**src/rtl/sipo_deser.sv**
```systemverilog
`default_nettype none
// +----------------------------------------------------------------------------+
// | sipo_deser : MSB-first serial-in/parallel-out deserializer, valid/ready    |
// | output, sticky overrun. Define SIPO_PARITY_EN for even-parity framing.     |
// | Rev 1.0                                                                    |
// +----------------------------------------------------------------------------+
module sipo_deser #(
   parameter int WIDTH = 4
) (
   input  logic             clk,
   input  logic             rst,
   input  logic             sin,
   input  logic             sen,
   input  logic             clr,
   output logic [WIDTH-1:0] pdata,
   output logic             pvalid,
   input  logic             pready,
   output logic             overrun,
   output logic             perr
);

`ifdef SIPO_PARITY_EN
   localparam int LAST = WIDTH;
   localparam int SRW  = WIDTH;
`else
   // The last data bit goes straight from sin into pdata, so sr needs one bit less.
   localparam int LAST = WIDTH - 1;
   localparam int SRW  = WIDTH - 1;
`endif
   localparam int CW = $clog2(LAST + 1);
   localparam logic [CW-1:0] LAST_C = CW'(LAST);

   typedef enum logic [0:0] {
      EMPTY = 1'b0,
      FULL  = 1'b1
   } state_t;

   state_t           state;
   state_t           state_nxt;
   logic [SRW-1:0]   sr;
   logic [SRW-1:0]   sr_nxt;
   logic [CW-1:0]    cnt;
   logic             step;
   logic             done;
   logic             shift;
   logic             load;
   logic             drop;
   logic [WIDTH-1:0] cand;
   logic             cand_perr;

   assign step = sen && !clr;
   assign done = step && (cnt == LAST_C);

`ifdef SIPO_PARITY_EN
   // Parity bit only closes the frame; it never enters sr.
   assign shift     = step && !done;
   assign sr_nxt    = {sr[SRW-2:0], sin};
   assign cand      = sr;
   assign cand_perr = ^{sr, sin};
`else
   assign shift     = step;
   assign cand      = {sr, sin};
   assign sr_nxt    = cand[SRW-1:0];
   assign cand_perr = 1'b0;
`endif

   always_ff @(posedge clk or posedge rst) begin
      if (rst) begin
         sr  <= '0;
         cnt <= '0;
      end else if (clr) begin
         sr  <= '0;
         cnt <= '0;
      end else if (step) begin
         if (shift) begin
            sr <= sr_nxt;
         end
         cnt <= done ? '0 : cnt + CW'(1);
      end
   end

   always_ff @(posedge clk or posedge rst) begin
      if (rst) begin
         state <= EMPTY;
      end else begin
         state <= state_nxt;
      end
   end

   always_comb begin
      state_nxt = state;
      load      = 1'b0;
      drop      = 1'b0;
      case (state)
         EMPTY: begin
            if (done) begin
               load      = 1'b1;
               state_nxt = FULL;
            end
         end
         FULL: begin
            if (pready) begin
               if (done) begin
                  load = 1'b1;
               end else begin
                  state_nxt = EMPTY;
               end
            end else if (done) begin
               drop = 1'b1;
            end
         end
         default: state_nxt = EMPTY;
      endcase
   end

   always_ff @(posedge clk or posedge rst) begin
      if (rst) begin
         pdata <= '0;
         perr  <= 1'b0;
      end else if (load) begin
         pdata <= cand;
         perr  <= cand_perr;
      end
   end

   // done is never true with clr, so clear and set cannot collide.
   always_ff @(posedge clk or posedge rst) begin
      if (rst) begin
         overrun <= 1'b0;
      end else if (clr) begin
         overrun <= 1'b0;
      end else if (drop) begin
         overrun <= 1'b1;
      end
   end

   assign pvalid = (state == FULL);

endmodule
`default_nettype wire

```
**config.mk**
```make
export PLATFORM = ihp-sg13g2
export DESIGN_NAME = sipo_deser
export DESIGN_NICKNAME = d
export VERILOG_FILES = /design/src/rtl/sipo_deser.sv
export SDC_FILE = /design/constraint.sdc
export NUM_CORES = 1
export LEC_CHECK = 0
export ABC_CLOCK_PERIOD_IN_PS = 940
export BUFFER_PORTS_ARGS = -buffer_cell sg13g2_buf_2
export CORE_AREA = 25 25 88 91
export DETAILED_ROUTE_END_ITERATION = 12
export DIE_AREA = 0 0 113 116
export PLACE_DENSITY_LB_ADDON = 0.12
export SKIP_LAST_GASP = 1
export SLEW_MARGIN = 20
export SYNTH_ARGS = -nofsm -noshare
export SYNTH_HDL_FRONTEND = slang
export SYNTH_SLANG_ARGS = --single-unit
export TNS_END_PERCENT = 50
```
**constraint.sdc**
```tcl
create_clock -name clk -period 0.94 [get_ports clk]
set_input_delay 0.141 -clock clk [delete_from_list [all_inputs] [get_ports clk]]
set_output_delay 0.141 -clock clk [all_outputs]
set_load 0.005 [all_outputs]
```
**ihp-sg13g2_excerpts/config.mk**
```make
# Some lines of ihp-sg13g2/config.mk
# A value set with ?= is a default, which the design's own settings replace.
export DONT_USE_CELLS += \
sg13g2_lgcp_1 \
sg13g2_sighold \
sg13g2_slgcp_1 \
sg13g2_dfrbp_2
export IO_PLACER_V ?= Metal2
export IO_PLACER_H ?= Metal3
export MIN_ROUTING_LAYER    ?= Metal2
export MAX_ROUTING_LAYER    ?= Metal5
```
**ihp-sg13g2_excerpts/tech.lef**
```lef
# Some lines of ihp-sg13g2/lef/sg13g2_tech.lef
LAYER Metal2
  TYPE ROUTING ;
  DIRECTION VERTICAL ;
  PITCH 0.48 ;
  WIDTH 0.20 ;
END Metal2
LAYER Metal3
  TYPE ROUTING ;
  DIRECTION HORIZONTAL ;
  PITCH 0.42 ;
  WIDTH 0.20 ;
END Metal3
LAYER Metal4
  TYPE ROUTING ;
  DIRECTION VERTICAL ;
  PITCH 0.48 ;
  WIDTH 0.20 ;
END Metal4
LAYER Metal5
  TYPE ROUTING ;
  DIRECTION HORIZONTAL ;
  PITCH 0.42 ;
  WIDTH 0.20 ;
END Metal5
# Some lines of ihp-sg13g2/lef/sg13g2_stdcell.lef
SITE CoreSite
  CLASS CORE ;
  SIZE 0.48 BY 3.78 ;
END CoreSite
```
**ihp-sg13g2_excerpts/setRC.tcl**
```tcl
# Some lines of ihp-sg13g2/setRC.tcl
# kohm/um and pF/um, for estimates until the routed wires are extracted.
set_layer_rc -layer Metal2 -resistance 2.53519E-03 -capacitance 1.69121E-04
set_layer_rc -layer Metal3 -resistance 1.54329E-03 -capacitance 1.82832E-04
set_layer_rc -layer Metal4 -resistance 6.31424E-04 -capacitance 1.66454E-04
set_layer_rc -layer Metal5 -resistance 6.84051E-04 -capacitance 8.57431E-05
set_wire_rc -signal -resistance 2.07259E-03 -capacitance 1.73072E-04
set_wire_rc -clock -resistance 2.48603E-03 -capacitance 1.44812E-04
```
**ihp-sg13g2_excerpts/cells.lib**
```liberty
/* Parts of the Liberty data used for synthesis and timing (excerpt, values as in the source). It
   holds, for a selection of cell families, the type with the most total area after synthesis of run
   1. It also covers part of the worst setup path after layout of run 1. Some of that path's arcs
   have their delay table, with only the index points near the path's slews and loads. Of an arc's
   conditions, only those that set its delay on the path are kept. Everything else is left out. */
/* ihp-sg13g2/lib/sg13g2_stdcell_typ_1p20V_25C.lib */
library (sg13g2_stdcell_typ_1p20V_25C) {
  delay_model : table_lookup;
  capacitive_load_unit (1,pf);
  leakage_power_unit : "1pW";
  time_unit : "1ns";
  voltage_unit : "1V";
  input_threshold_pct_fall : 50;
  input_threshold_pct_rise : 50;
  nom_temperature : 25;
  nom_voltage : 1.2;
  output_threshold_pct_fall : 50;
  output_threshold_pct_rise : 50;
  slew_lower_threshold_pct_fall : 20;
  slew_lower_threshold_pct_rise : 20;
  slew_upper_threshold_pct_fall : 80;
  slew_upper_threshold_pct_rise : 80;
  operating_conditions (sg13g2_stdcell_typ_1p20V_25C) {
    process : 1;
    temperature : 25;
    voltage : 1.2;
  }
  lu_table_template (TIMING_DELAY_7x7ds1) {
    variable_1 : input_net_transition;
    variable_2 : total_output_net_capacitance;
  }
  cell (sg13g2_a21oi_1) {
    area : 9.072;
    cell_leakage_power : 114.477;
    pin (Y) {
      direction : "output";
      function : "!((A1*A2)+B1)";
      max_capacitance : 0.3;
    }
    pin (A1) {
      direction : "input";
      capacitance : 0.00301392;
      rise_capacitance : 0.00298592;
      fall_capacitance : 0.00304192;
    }
    pin (A2) {
      direction : "input";
      capacitance : 0.00304949;
      rise_capacitance : 0.00309582;
      fall_capacitance : 0.00300316;
    }
    pin (B1) {
      direction : "input";
      capacitance : 0.00287829;
      rise_capacitance : 0.0029488;
      fall_capacitance : 0.00280779;
    }
  }
  cell (sg13g2_dfrbpq_1) {
    area : 48.9888;
    cell_leakage_power : 510.516;
    pin (Q) {
      direction : "output";
      function : "IQ";
      max_capacitance : 0.3;
      timing () {
        related_pin : "CLK";
        timing_sense : non_unate;
        timing_type : rising_edge;
        cell_rise (TIMING_DELAY_7x7ds1) {
          index_1 ("0.0186, 0.0966");
          index_2 ("0.001, 0.0234");
          values ( \
            "0.156312, 0.221556", \
            "0.193883, 0.259702" \
          );
        }
      }
    }
    pin (CLK) {
      direction : "input";
      capacitance : 0.00276968;
      rise_capacitance : 0.00296935;
      fall_capacitance : 0.00253673;
    }
    pin (D) {
      direction : "input";
      capacitance : 0.00141962;
      rise_capacitance : 0.00140953;
      fall_capacitance : 0.00142972;
    }
    pin (RESET_B) {
      direction : "input";
      capacitance : 0.00508666;
      rise_capacitance : 0.00509659;
      fall_capacitance : 0.00507838;
    }
    ff (IQ,IQN) {
      clear : "RESET_B'";
      clocked_on : "CLK";
      next_state : "D";
    }
  }
  cell (sg13g2_mux2_1) {
    area : 18.144;
    cell_leakage_power : 246.339;
    pin (X) {
      direction : "output";
      function : "(!S*A0)+(S*A1)";
      max_capacitance : 0.3;
      timing () {
        related_pin : "S";
        timing_sense : negative_unate;
        timing_type : combinational;
        when : "(A0 * !A1)";
        cell_fall (TIMING_DELAY_7x7ds1) {
          index_1 ("0.0966, 0.174, 0.3294");
          index_2 ("0.001, 0.0234, 0.039");
          values ( \
            "0.171992, 0.237997, 0.274246", \
            "0.193266, 0.259153, 0.295551", \
            "0.223782, 0.289763, 0.326061" \
          );
        }
      }
    }
    pin (A0) {
      direction : "input";
      capacitance : 0.00278055;
      rise_capacitance : 0.00282301;
      fall_capacitance : 0.00273808;
    }
    pin (A1) {
      direction : "input";
      capacitance : 0.00288461;
      rise_capacitance : 0.0029269;
      fall_capacitance : 0.00284232;
    }
    pin (S) {
      direction : "input";
      capacitance : 0.00505031;
      rise_capacitance : 0.00509659;
      fall_capacitance : 0.00500403;
    }
  }
  cell (sg13g2_nand2_1) {
    area : 7.2576;
    cell_leakage_power : 81.2456;
    pin (Y) {
      direction : "output";
      function : "!(A*B)";
      max_capacitance : 0.3;
    }
    pin (A) {
      direction : "input";
      capacitance : 0.00288593;
      rise_capacitance : 0.00292764;
      fall_capacitance : 0.00284422;
    }
    pin (B) {
      direction : "input";
      capacitance : 0.00297812;
      rise_capacitance : 0.00309603;
      fall_capacitance : 0.0028602;
    }
  }
  cell (sg13g2_nand3_1) {
    area : 9.072;
    pin (Y) {
      direction : "output";
      function : "!(A*B*C)";
      max_capacitance : 0.3;
      timing () {
        related_pin : "A";
        timing_sense : negative_unate;
        timing_type : combinational;
        cell_fall (TIMING_DELAY_7x7ds1) {
          index_1 ("0.0186, 0.0966, 0.174");
          index_2 ("0.001, 0.0234");
          values ( \
            "0.0439296, 0.180243", \
            "0.0694206, 0.217081", \
            "0.0856332, 0.252329" \
          );
        }
      }
    }
    pin (A) {
      direction : "input";
      capacitance : 0.00287977;
      rise_capacitance : 0.00291574;
      fall_capacitance : 0.0028438;
    }
    pin (B) {
      direction : "input";
      capacitance : 0.00300949;
      rise_capacitance : 0.00311491;
      fall_capacitance : 0.00290407;
    }
    pin (C) {
      direction : "input";
      capacitance : 0.00297917;
      rise_capacitance : 0.00310025;
      fall_capacitance : 0.00285809;
    }
  }
  cell (sg13g2_nor3_2) {
    area : 16.3296;
    pin (Y) {
      direction : "output";
      function : "!(A+B+C)";
      max_capacitance : 0.6;
      timing () {
        related_pin : "C";
        timing_sense : negative_unate;
        timing_type : combinational;
        cell_rise (TIMING_DELAY_7x7ds1) {
          index_1 ("0.0966, 0.174");
          index_2 ("0.001, 0.0468");
          values ( \
            "0.0695274, 0.282839", \
            "0.0837911, 0.313448" \
          );
        }
      }
    }
    pin (A) {
      direction : "input";
      capacitance : 0.00575969;
      rise_capacitance : 0.00569391;
      fall_capacitance : 0.00582547;
    }
    pin (B) {
      direction : "input";
      capacitance : 0.0057518;
      rise_capacitance : 0.00575015;
      fall_capacitance : 0.00575344;
    }
    pin (C) {
      direction : "input";
      capacitance : 0.00557185;
      rise_capacitance : 0.00574315;
      fall_capacitance : 0.00540054;
    }
  }
}
```
# Word level (Yosys, flattened, before mapping)
# Index checks and enable logic that the tools add are counted.
# word_totals
regBits	11
input_bits	6
output_inout_bits	7
elab_cells	27
# op_classes
addsub	1
n_eq_ne	1
mux	14
bitwise_logic	1
reduce_logical	5
# op_table
op	n
two-way mux 1 bit	7
two-way mux 2 bit	3
two-way mux 3 bit	2
case mux 1 bit (2 select lines)	2
nonzero test 2 bit	2
adder 2 x 1 -> 2 bit, second input constant	1
== test 2 bit, second input constant	1
logical AND 1 bit	2
logical NOT 1 bit	1
inverter 1 bit	1

# Logic depth before layout (Yosys ltp)
# Gate-level depths: netlist of run 1.
# logic_depth
word_depth	8
ltp_mapped	4

# Least setup slack after synthesis of run 1
# Ideal clock, no wire load.
# synth_path
kind	flip-flop to flip-flop
start	reg cnt[0]
end	reg pdata[1]
setup_time_ps	122
arrival_ps	656
t_required_ps	818
path_slack_ps	162
stages_incl_launch_ff	4
path_buffers	0
period_less_slack_ps	778
cell_sequence	dfrbpq_1 -> nand3_1 -> nor3_2 -> mux2_1
# synth_between
elab_chain_len	5
# synth_lines
item	line	text
start, declared	42	logic [CW-1:0] cnt;
start signal, assigned	78	cnt <= done ? '0 : cnt + CW'(1);
== test 2 bit (*)	52	assign done = step && (cnt == LAST_C);
logical AND 1 bit (*)	52	
two-way mux 1 bit (*)	96, 103	
two-way mux 1 bit	102	if (pready) begin
case mux 1 bit (2 select lines) (*)	94	case (state)
end signal, assigned	121	pdata <= cand;
end, declared	15	output logic [WIDTH-1:0] pdata,
# Mark *: on every way between the ends. The rest lies on a longest branch, timed or not.
# A chain may end at the register's enable or synchronous reset.

# Worst setup path after layout of run 1
# layout_path
start	reg cnt[1]
end	reg pdata[1]
# The elaborated chain is that of the path after synthesis.

# The excerpt's cells in the synthesized netlist of run 1
# synth_cells_by_type
cell	n	area_um2
dfrbpq_1	11	538.9
mux2_1	4	72.6
a21oi_1	4	36.3
nand2_1	4	29.0
nor3_2	1	16.3
nand3_1	1	9.1
types not in the excerpt (11)	16	156.0
total	41	858.2

# Worst setup path after layout of run 1, arc by arc
# Extracted parasitics: loads include the wires, and delays are computed at the effective capacitance, not at the whole load.
# layout_launch
kind	flip-flop to flip-flop
launch_clock_arrival_ns	0.1612
# layout_path_arcs
cell	pins	edges	wire_delay_in_ns	input_transition_ns	fanout	load_pF	cell_delay_ns
dfrbpq_1	CLK -> Q	rise -> rise	0.0000	0.0635	3	0.0152	0.2194
nand3_1	A -> Y	rise -> fall	0.0001	0.0700	2	0.0098	0.1169
nor3_2	C -> Y	fall -> rise	0.0001	0.1062	4	0.0272	0.1943
mux2_1	S -> X	rise -> fall	0.0004	0.2043	1	0.0018	0.2016
# layout_path_end
arrival_ns	0.8939
t_required_ns	0.9951
path_slack_ns	0.1012

==> results of run 1 <==
## worst paths after layout
path / start / endpoint / slack [ns] / cells past startpoint
min in group asynchronous: rst / sr[0]$_DFFE_PP0P_ / 0.32 / 2
min reg2reg: overrun$_DFFE_PP0P_ / overrun$_DFFE_PP0P_ / 0.30 / 2
min: sin / sr[0]$_DFFE_PP0P_ / 0.16 / 3
max in group asynchronous: rst / cnt[0]$_DFFE_PP0P_ / 0.50 / 3
max: cnt[1]$_DFFE_PP0P_ / pdata[1]$_DFFE_PP0P_ / 0.10 / 3
max reg2reg: cnt[1]$_DFFE_PP0P_ / pdata[1]$_DFFE_PP0P_ / 0.10 / 3
## worst max-delay path, delay by kind of cell (launching register included)
family           cells  cell delay [ns]
DFF                  1             0.22
muxes                1             0.20
and+or+nand+nor      2             0.31
## synth_stat cells
master	number
sg13g2_xor2_1	1
sg13g2_xnor2_1	1
sg13g2_nand3_1	1
sg13g2_tielo	1
sg13g2_nor3_2	1
sg13g2_nand2b_1	3
sg13g2_or2_1	1
sg13g2_a21oi_1	4
sg13g2_inv_1	2
sg13g2_nor2b_1	1
sg13g2_buf_8	1
sg13g2_nand4_1	1
sg13g2_nand2_1	4
sg13g2_nor2_1	3
sg13g2_dfrbpq_1	11
sg13g2_mux2_1	4
sg13g2_buf_1	1
## sequential cells by signal, summed over array words and instances, names as in the netlist
| name | cells |
|---|---|
| sr | 3 |
| cnt | 2 |
| pvalid | 1 |
| pdata | 4 |
| overrun | 1 |
## kinds of logic (layout without fill, tap and decap cells)
kind of cell / count (synthesis) / count (layout)
buffers and inverters: 4 / 21
muxes: 4 / 4
other: 1 / 1
DFF: 11 / 11
and+or+nand+nor: 15 / 15
xor gates and xnor gates: 2 / 2
AOI/OAI and AO/OA: 4 / 4
## stage by stage
step,worst slack [ns],cells,area [sq um],utilization [%]
global route,0.0209,58,1010,25.1
CTS,0.0860,58,1010,25.1
detailed placement,0.0933,54,973,24.3
floorplan,0.162,41,858,-
finish,0.101,58,1010,25.1
global placement,0.103,54,973,24.3
## power by group through the flow
| stage | sequential (mW) | clock, mW | combinational [mW] |
|---|---|---|---|
| after floorplan | 0.681 | 0 | 0.0321 |
| after global placement | 0.683 | 0 | 0.0641 |
| after detailed placement | 0.683 | 0 | 0.0634 |
| after CTS | 0.670 | 0.171 | 0.0636 |
| after global routing | 0.671 | 0.188 | 0.0695 |
| final | 0.670 | 0.160 | 0.0618 |
## final cells by class
| cell class | instances | area [sq um] | share of cell area, % |
|---|---|---|---|
| tie cells | 1 | 7.26 | 0.722 |
| inverters | 2 | 10.9 | 1.08 |
| multi-input cells | 25 | 270 | 26.9 |
| clock inverters | 1 | 5.44 | 0.542 |
| flip-flops and latches | 11 | 539 | 53.6 |
| repair buffers | 15 | 145 | 14.4 |
| clock buffers | 3 | 27.2 | 2.71 |
## routing by layer
layer	GRT usage [%]	wire, microns	up-vias
Metal1	-	-	175
Metal2	4.36	784	123
Metal3	2.94	705	6
Metal4	0	17	0
Metal5	0	0	-
==> summary.md, run 1 <==
The worst slew margin relative to its limit is 91.9%. Synthesis produced 41 cells. The clock net in this run drives a total of 11 sinks.

13 I/O pins were placed. The largest single stage delay on the critical path is 0.22 ns. At the pin with the least slew margin, the transition time is 0.204 ns.

The library cell used most frequently in the layout, excluding fill and tap cells, is sg13g2_buf_2. After synthesis the cells add up to 858 sq um. Global routing used 1.79% of the available tracks.

In the routed layout, each cell is associated on average with a via count of 5.24. The floorplan has 17 rows. Adding up every negative setup slack in the final design gives 0 ns. Data arrival time of the worst path: 0.89 ns. The portion of total power attributed to combinational logic came out at 6.9%.

The kind of capture point of the worst setup path is a flip-flop. Of the total synthesized cell area, the portion taken by XOR and XNOR cells is 3.38%. The later pin in the worst-skew pair is clocked with a latency of 0.16 ns. The final period demand of the worst path came out at 0.839 ns. The clock-pin slew of the registers on the worst-case setup and hold paths is 0.06 ns. For this design, the CTS-stage hold fixing added 0 buffers. The tools report the sequential share of the synthesized area as 62.8%. The level count of the clock H-tree is 1, and the number of inserted filler cells in the final layout is 289.

The post-route netlist has 27.6% of its cells at a drive strength greater than 1. The pre-antenna-repair detailed-routing pass consisted of 4 iterations. Averaged over all synthesized cells, the footprint is 20.9 sq um. The synthesized flop and latch total came out at 11. TritonCTS built the clock tree. The total area inside the core boundary comes to 0.00401 sq mm. The cell taking the most area after synthesis was sg13g2_dfrbpq_1. Ranked by total cell area, the synthesized netlist is headed by sg13g2_dfrbpq_1, sg13g2_mux2_1, sg13g2_a21oi_1. After the first detailed-routing iteration, the DRC count stood at 22.

Mean routed wirelength per cell: 26.0 microns. Power share of the clock group: 18.0%. By startpoint and endpoint, the worst setup path is classified as reg2reg. The tools report the number of max-fanout violations in the final report as 0. The repair_antennas step left the layout with diodes totalling 0. Of all nets on the critical path, the largest fanout is 4. For this run, design rule violations remaining after detail routing come to 0.

Summing the areas of all compound-gate instances in the mapped netlist gives 4.23% of the synthesized area. The design draws 0.892 mW. The main combinational cell family by area after synthesis is simple AND/OR/NAND/NOR gates. From left edge to right edge, the die measures 113 microns. Number of setup violations in the final report: 0. Once the clock tree was built, the setup fixing pass inserted 0 buffers.

The number of resized instances in the post-cts repair step was 0. The global route total overflow is 0, and the maximum number of pins on one net before global-route repair is 9. The logs give 0.00270 ns for the clock tree skew after final layout and 65 for the net count of the finished layout. The final route contains 304 vias. Net switching is 14.6% of the power.

The internal power of the cells totals 0.762 mW. CTS placed an instance of sg13g2_buf_2 at the clock tree root. The logs give 0 for the number of max-slew violations in the final report and 17 for the number of library cell types mapped by synthesis. Across the placement rows, the number of tap cells is 0. For the count of antenna-violating nets left after detailed routing, the log shows 0. Final hold analysis gives a worst-case slack of 0.161 ns.

The share of the clock period used by the worst path after layout was 89.2%. The die covers 0.0131 sq mm. The number of antenna violations at the first check in global routing is 0. Setup repair after global routing left no endpoint under its margin.

The worst setup path is launched from a flip-flop. The initial utilization of the core area, before any placement, comes to 21.4%. In the layout the commonest cells are sg13g2_buf_2, sg13g2_dfrbpq_1, sg13g2_nand2_1, sg13g2_a21oi_1, sg13g2_mux2_1. The run gives 189 nW as the static leakage. The clock passes through at most 2 buffers. The run gives 0.00341 V as the maximum vdd ir drop. The mux share of post-synthesis cell area was 8.46%; the portion of total power attributed to sequential cells was 75.1%.

After detailed routing, the total wire length is 1510 microns. Max-cap violations in this run came to 0. Port buffering added 11 buffers. Walking the worst path, the cells encountered are nand3_1 > nor3_2 > mux2_1. Hold violation total from the final report: 0. The via count of the first global-routing pass was 351. Once detailed placement completed, the half-perimeter wirelength came to 1250 microns. Static timing analysis puts the maximum clock frequency at 1190 MHz. The count of warnings emitted by yosys was 1.

The first global-routing pass estimated 2420 microns of wire. For this design the total switching power over the nets is 0.130 mW. The min-delay analysis places its worst path in the category in2reg. From synthesis to final layout, the design area changed by 17.1%. The ratio of total power to cell area was 888 mW/mm^2. The slowest cell on the critical path is sg13g2_dfrbpq_1. The run finished with clean final reports. The run gives 1.00 ns as the required time of the worst setup path.

The post-synthesis share of cell area spent on and, or, nand and nor gates works out to 15.4%. The die is 116 microns tall. In this run, CTS created clock tree buffers numbering 3.

The top cell type by area accounts for 62.8% of the synthesized area. The global placement routability congestion was 0.487; the synthesized netlist net count was 47.
Note: power is estimated with default switching activity, not from simulation.
==> run 2, diff against run 1 <==
--- a/config.mk
+++ b/config.mk
@@ -13,3 +13,2 @@
 export PLACE_DENSITY_LB_ADDON = 0.12
-export SKIP_LAST_GASP = 1
 export SLEW_MARGIN = 20
==> constraint.sdc (replaced) <==
create_clock -name clk -period 0.94 [get_ports clk]
set_input_delay 0.188 -clock clk [delete_from_list [all_inputs] [get_ports clk]]
set_output_delay 0.188 -clock clk [all_outputs]
set_load 0.005 [all_outputs]
==> run 2 against run 1 <==
Effect of this change: critical path depth unchanged; power increased by 0.67%; fmax increased by 1.3%; routed wire length increased by 0.93%; global-route usage about the same.
==> summary.md, run 2 (synthesized netlist as in run 1, its figures left out) <==
The number of antenna violations at the first check in global routing is 0 (unchanged). The worst-margin pin slew is 0.196 ns (was 0.204 ns). The most common library cell in the layout ignoring fill and taps is sg13g2_buf_2 (unchanged). The number of hold-repair buffers added at the cts stage came out at 0 (unchanged). Commonest cells after routing, fill and taps aside: sg13g2_buf_2, sg13g2_dfrbpq_1, sg13g2_nand2_1, sg13g2_a21oi_1, sg13g2_mux2_1 (unchanged). The via count of the first global-routing pass came out at 346 (was 351). The number of port buffers is 11 (unchanged). Slowest cell on the critical path: sg13g2_dfrbpq_1 (unchanged). The logs give 9 (unchanged) for the maximum number of pins on one net before global-route repair and 0 (unchanged) for the number of max-slew violations in the final report. The count of antenna-violating nets left after detailed routing is 0 (unchanged), and the fraction of layout instances using a drive strength above 1 is 29.3% (was 27.6%). The run gives 0 (unchanged) as the hold violation total from the final report. The number of optimization iterations in the first detailed-route pass was 4 (unchanged). The run finished with clean final reports. The run gives 0.00361 V (was 0.00341 V) as the maximum vdd ir drop. The run gives 0 (unchanged) as the global route total overflow.

The reported max-cap violation count is 0 (unchanged), and the sum of internal, switching and leakage power is 0.898 mW (was 0.892 mW). The number of buffers and inverters on the critical path works out to 0 (unchanged). The CTS root buffer was sg13g2_buf_2 (unchanged).

The delay contributed by the slowest stage of the critical path is 0.22 ns (about the same), and the initial DRC count is 14 (was 22). The total clock sinks is 11 (unchanged), and the number of inserted filler cells in the final layout is 292 (was 289). Crit-path cells: nand3_1 > nor3_2 > mux2_1 (unchanged).

TritonCTS built the clock tree. The run gives 0.0131 sq mm (unchanged) as the full die area. The hold-critical path depth was 3 (unchanged); the overall track demand over capacity in global routing was 1.78% (was 1.79%). Via-per-instance ratio: 5.05 (was 5.24).

Largest registers in the final layout: pdata (4), sr (3), cnt (2) (unchanged). The horizontal extent of the die was 113 microns (unchanged); the I/O pin total was 13 (unchanged). The run gives 54 (unchanged) as the number of cells after detailed placement.

The logic depth of the worst register-to-register path is 3 (unchanged). The number of setup violations in the final report is 0 (unchanged), and the upper clock frequency limit is 1210 MHz (was 1190 MHz). For the final core utilization, the log shows 25.1% (about the same). The number of max-fanout violations in the final report was 0 (unchanged); the initial core utilization was 21.4% (unchanged). For the number of post-CTS setup repair buffers, the log shows 0 (unchanged). The critical path startpoint category was a flip-flop (unchanged). The tools report the well tap count as 0 (unchanged).

The logs give 0 (unchanged) for the final routed DRC violation total and 0.89 ns (about the same) for the data arrival time of the worst path. The number of flip-flops under the largest register name is 4 (unchanged), and the global-route wire length before repair is 2380 microns (was 2420 microns). The family with the most delay on the worst path was simple AND/OR/NAND/NOR gates (unchanged). The path category of the worst min-delay check is in2reg (unchanged). The area added between synthesis and finish is 17.3% (was 17.1%), and the cell depth of the worst setup path is 3 (unchanged). The run gives 92.2% (was 91.9%) as the worst slew margin relative to its limit.

The run gives 0.00401 sq mm (unchanged) as the area of the core. The logs give 3 (unchanged) for the total clock buffers created by CTS and 17 (unchanged) for the number of placement rows. The share of the clock period used by the worst path after layout is 88.1% (was 89.2%). The final period demand of the worst path came out at 0.828 ns (was 0.839 ns). The tools report the worst-skew pair later-pin latency as 0.17 ns (was 0.16 ns). The tools report the level count of the clock H-tree as 1 (unchanged). Setup repair after global routing left no endpoint under its margin. For the wire length after detailed routing, the log shows 1520 microns (was 1510 microns).

Kind of critical path: reg2reg (unchanged). The largest driver fanout on the critical path was 4 (unchanged). The clock-pin slew of the registers on the worst-case setup and hold paths was 0.07 ns (was 0.06 ns); the number of inserted diodes was 0 (unchanged).

The setup total negative slack was 0 ns (unchanged); the die extent in y was 116 microns (unchanged). Static leakage: 188 nW (was 189 nW). The tools report the kind of capture point of the worst setup path as a flip-flop (unchanged). The ratio of total power to cell area was 892 mW/mm^2 (was 888 mW/mm^2); the number of resized instances in the post-cts repair step was 0 (unchanged).

The mean routed wirelength per cell was 26.2 microns (was 26.0 microns); the required time of the worst setup path was 1.00 ns (about the same). The logs give 2 (unchanged) for the buffer levels on the longest clock path and 293 (was 304) for the via count. The tools report the count of placed standard cells in the final layout, fillers left out as 58 (unchanged). The sum of net half-perimeters after detailed placement is 1220 microns (was 1250 microns). The net count of the finished layout is 65 (unchanged). The global placement routability congestion was 0.487 (unchanged); the clock tree skew after final layout was 0.00656 ns (was 0.00270 ns).

The register with the highest flop count was pdata (unchanged).
run 2: cell types whose count changed in the layout (fill, tap and decap cells not counted):
cell | before | now
sg13g2_buf_2 | 14 | 15
sg13g2_buf_1 | 3 | 2
run 2: final cells by class:
cell class / instances / area, sq um / share of cell area (%)
flip-flops and latches: 11 / 539 / 53.5
multi-input cells: 25 / 270 / 26.8
repair buffers: 15 / 147 / 14.6
clock buffers: 3 / 27.2 / 2.70
inverters: 2 / 10.9 / 1.08
tie cells: 1 / 7.26 / 0.721
clock inverters: 1 / 5.44 / 0.541
run 2: per-layer routing:
| metal | global-route usage, % | vias to the layer above | routed length (microns) |
|---|---|---|---|
| Metal1 | - | 174 | - |
| Metal2 | 4.15 | 119 | 831 |
| Metal3 | 3.08 | 0 | 690 |
| Metal4 | 0 | 0 | 0 |
| Metal5 | 0 | - | 0 |
run 2: per-stage QoR:
stage               cell area (sq um)  setup WS, ns  hold WS (ns)
floorplan                         858         0.115         0.241
global placement                  974        0.0562         0.296
detailed placement                974        0.0455         0.289
CTS                              1010        0.0981         0.201
global route                     1010        0.0406         0.204
finish                           1010         0.112         0.200
run 2: worst min-delay path: cells and delay by family:
kind	cells	cell delay [ns]
AO/OA/AOI/OAI	1	0.05
buffers and inverters	1	0.07
AND/OR/NAND/NOR	1	0.03
run 2: worst paths after layout:
path	end	startpoint	slack, ns
max in group asynchronous	sr[2]$_DFFE_PP0P_	rst	0.45
min in group asynchronous	sr[0]$_DFFE_PP0P_	rst	0.36
hold / removal	sr[0]$_DFFE_PP0P_	sin	0.20
setup reg to reg	pdata[1]$_DFFE_PP0P_	cnt[1]$_DFFE_PP0P_	0.11
hold reg to reg	overrun$_DFFE_PP0P_	overrun$_DFFE_PP0P_	0.30
setup / recovery	pdata[1]$_DFFE_PP0P_	cnt[1]$_DFFE_PP0P_	0.11
run 2: power by group:
group | total (mW) | internal (mW) | switching (mW)
logic | 0.0625 | 0.0342 | 0.0282
registers | 0.670 | 0.661 | 0.00935
clock network | 0.166 | 0.0670 | 0.0986
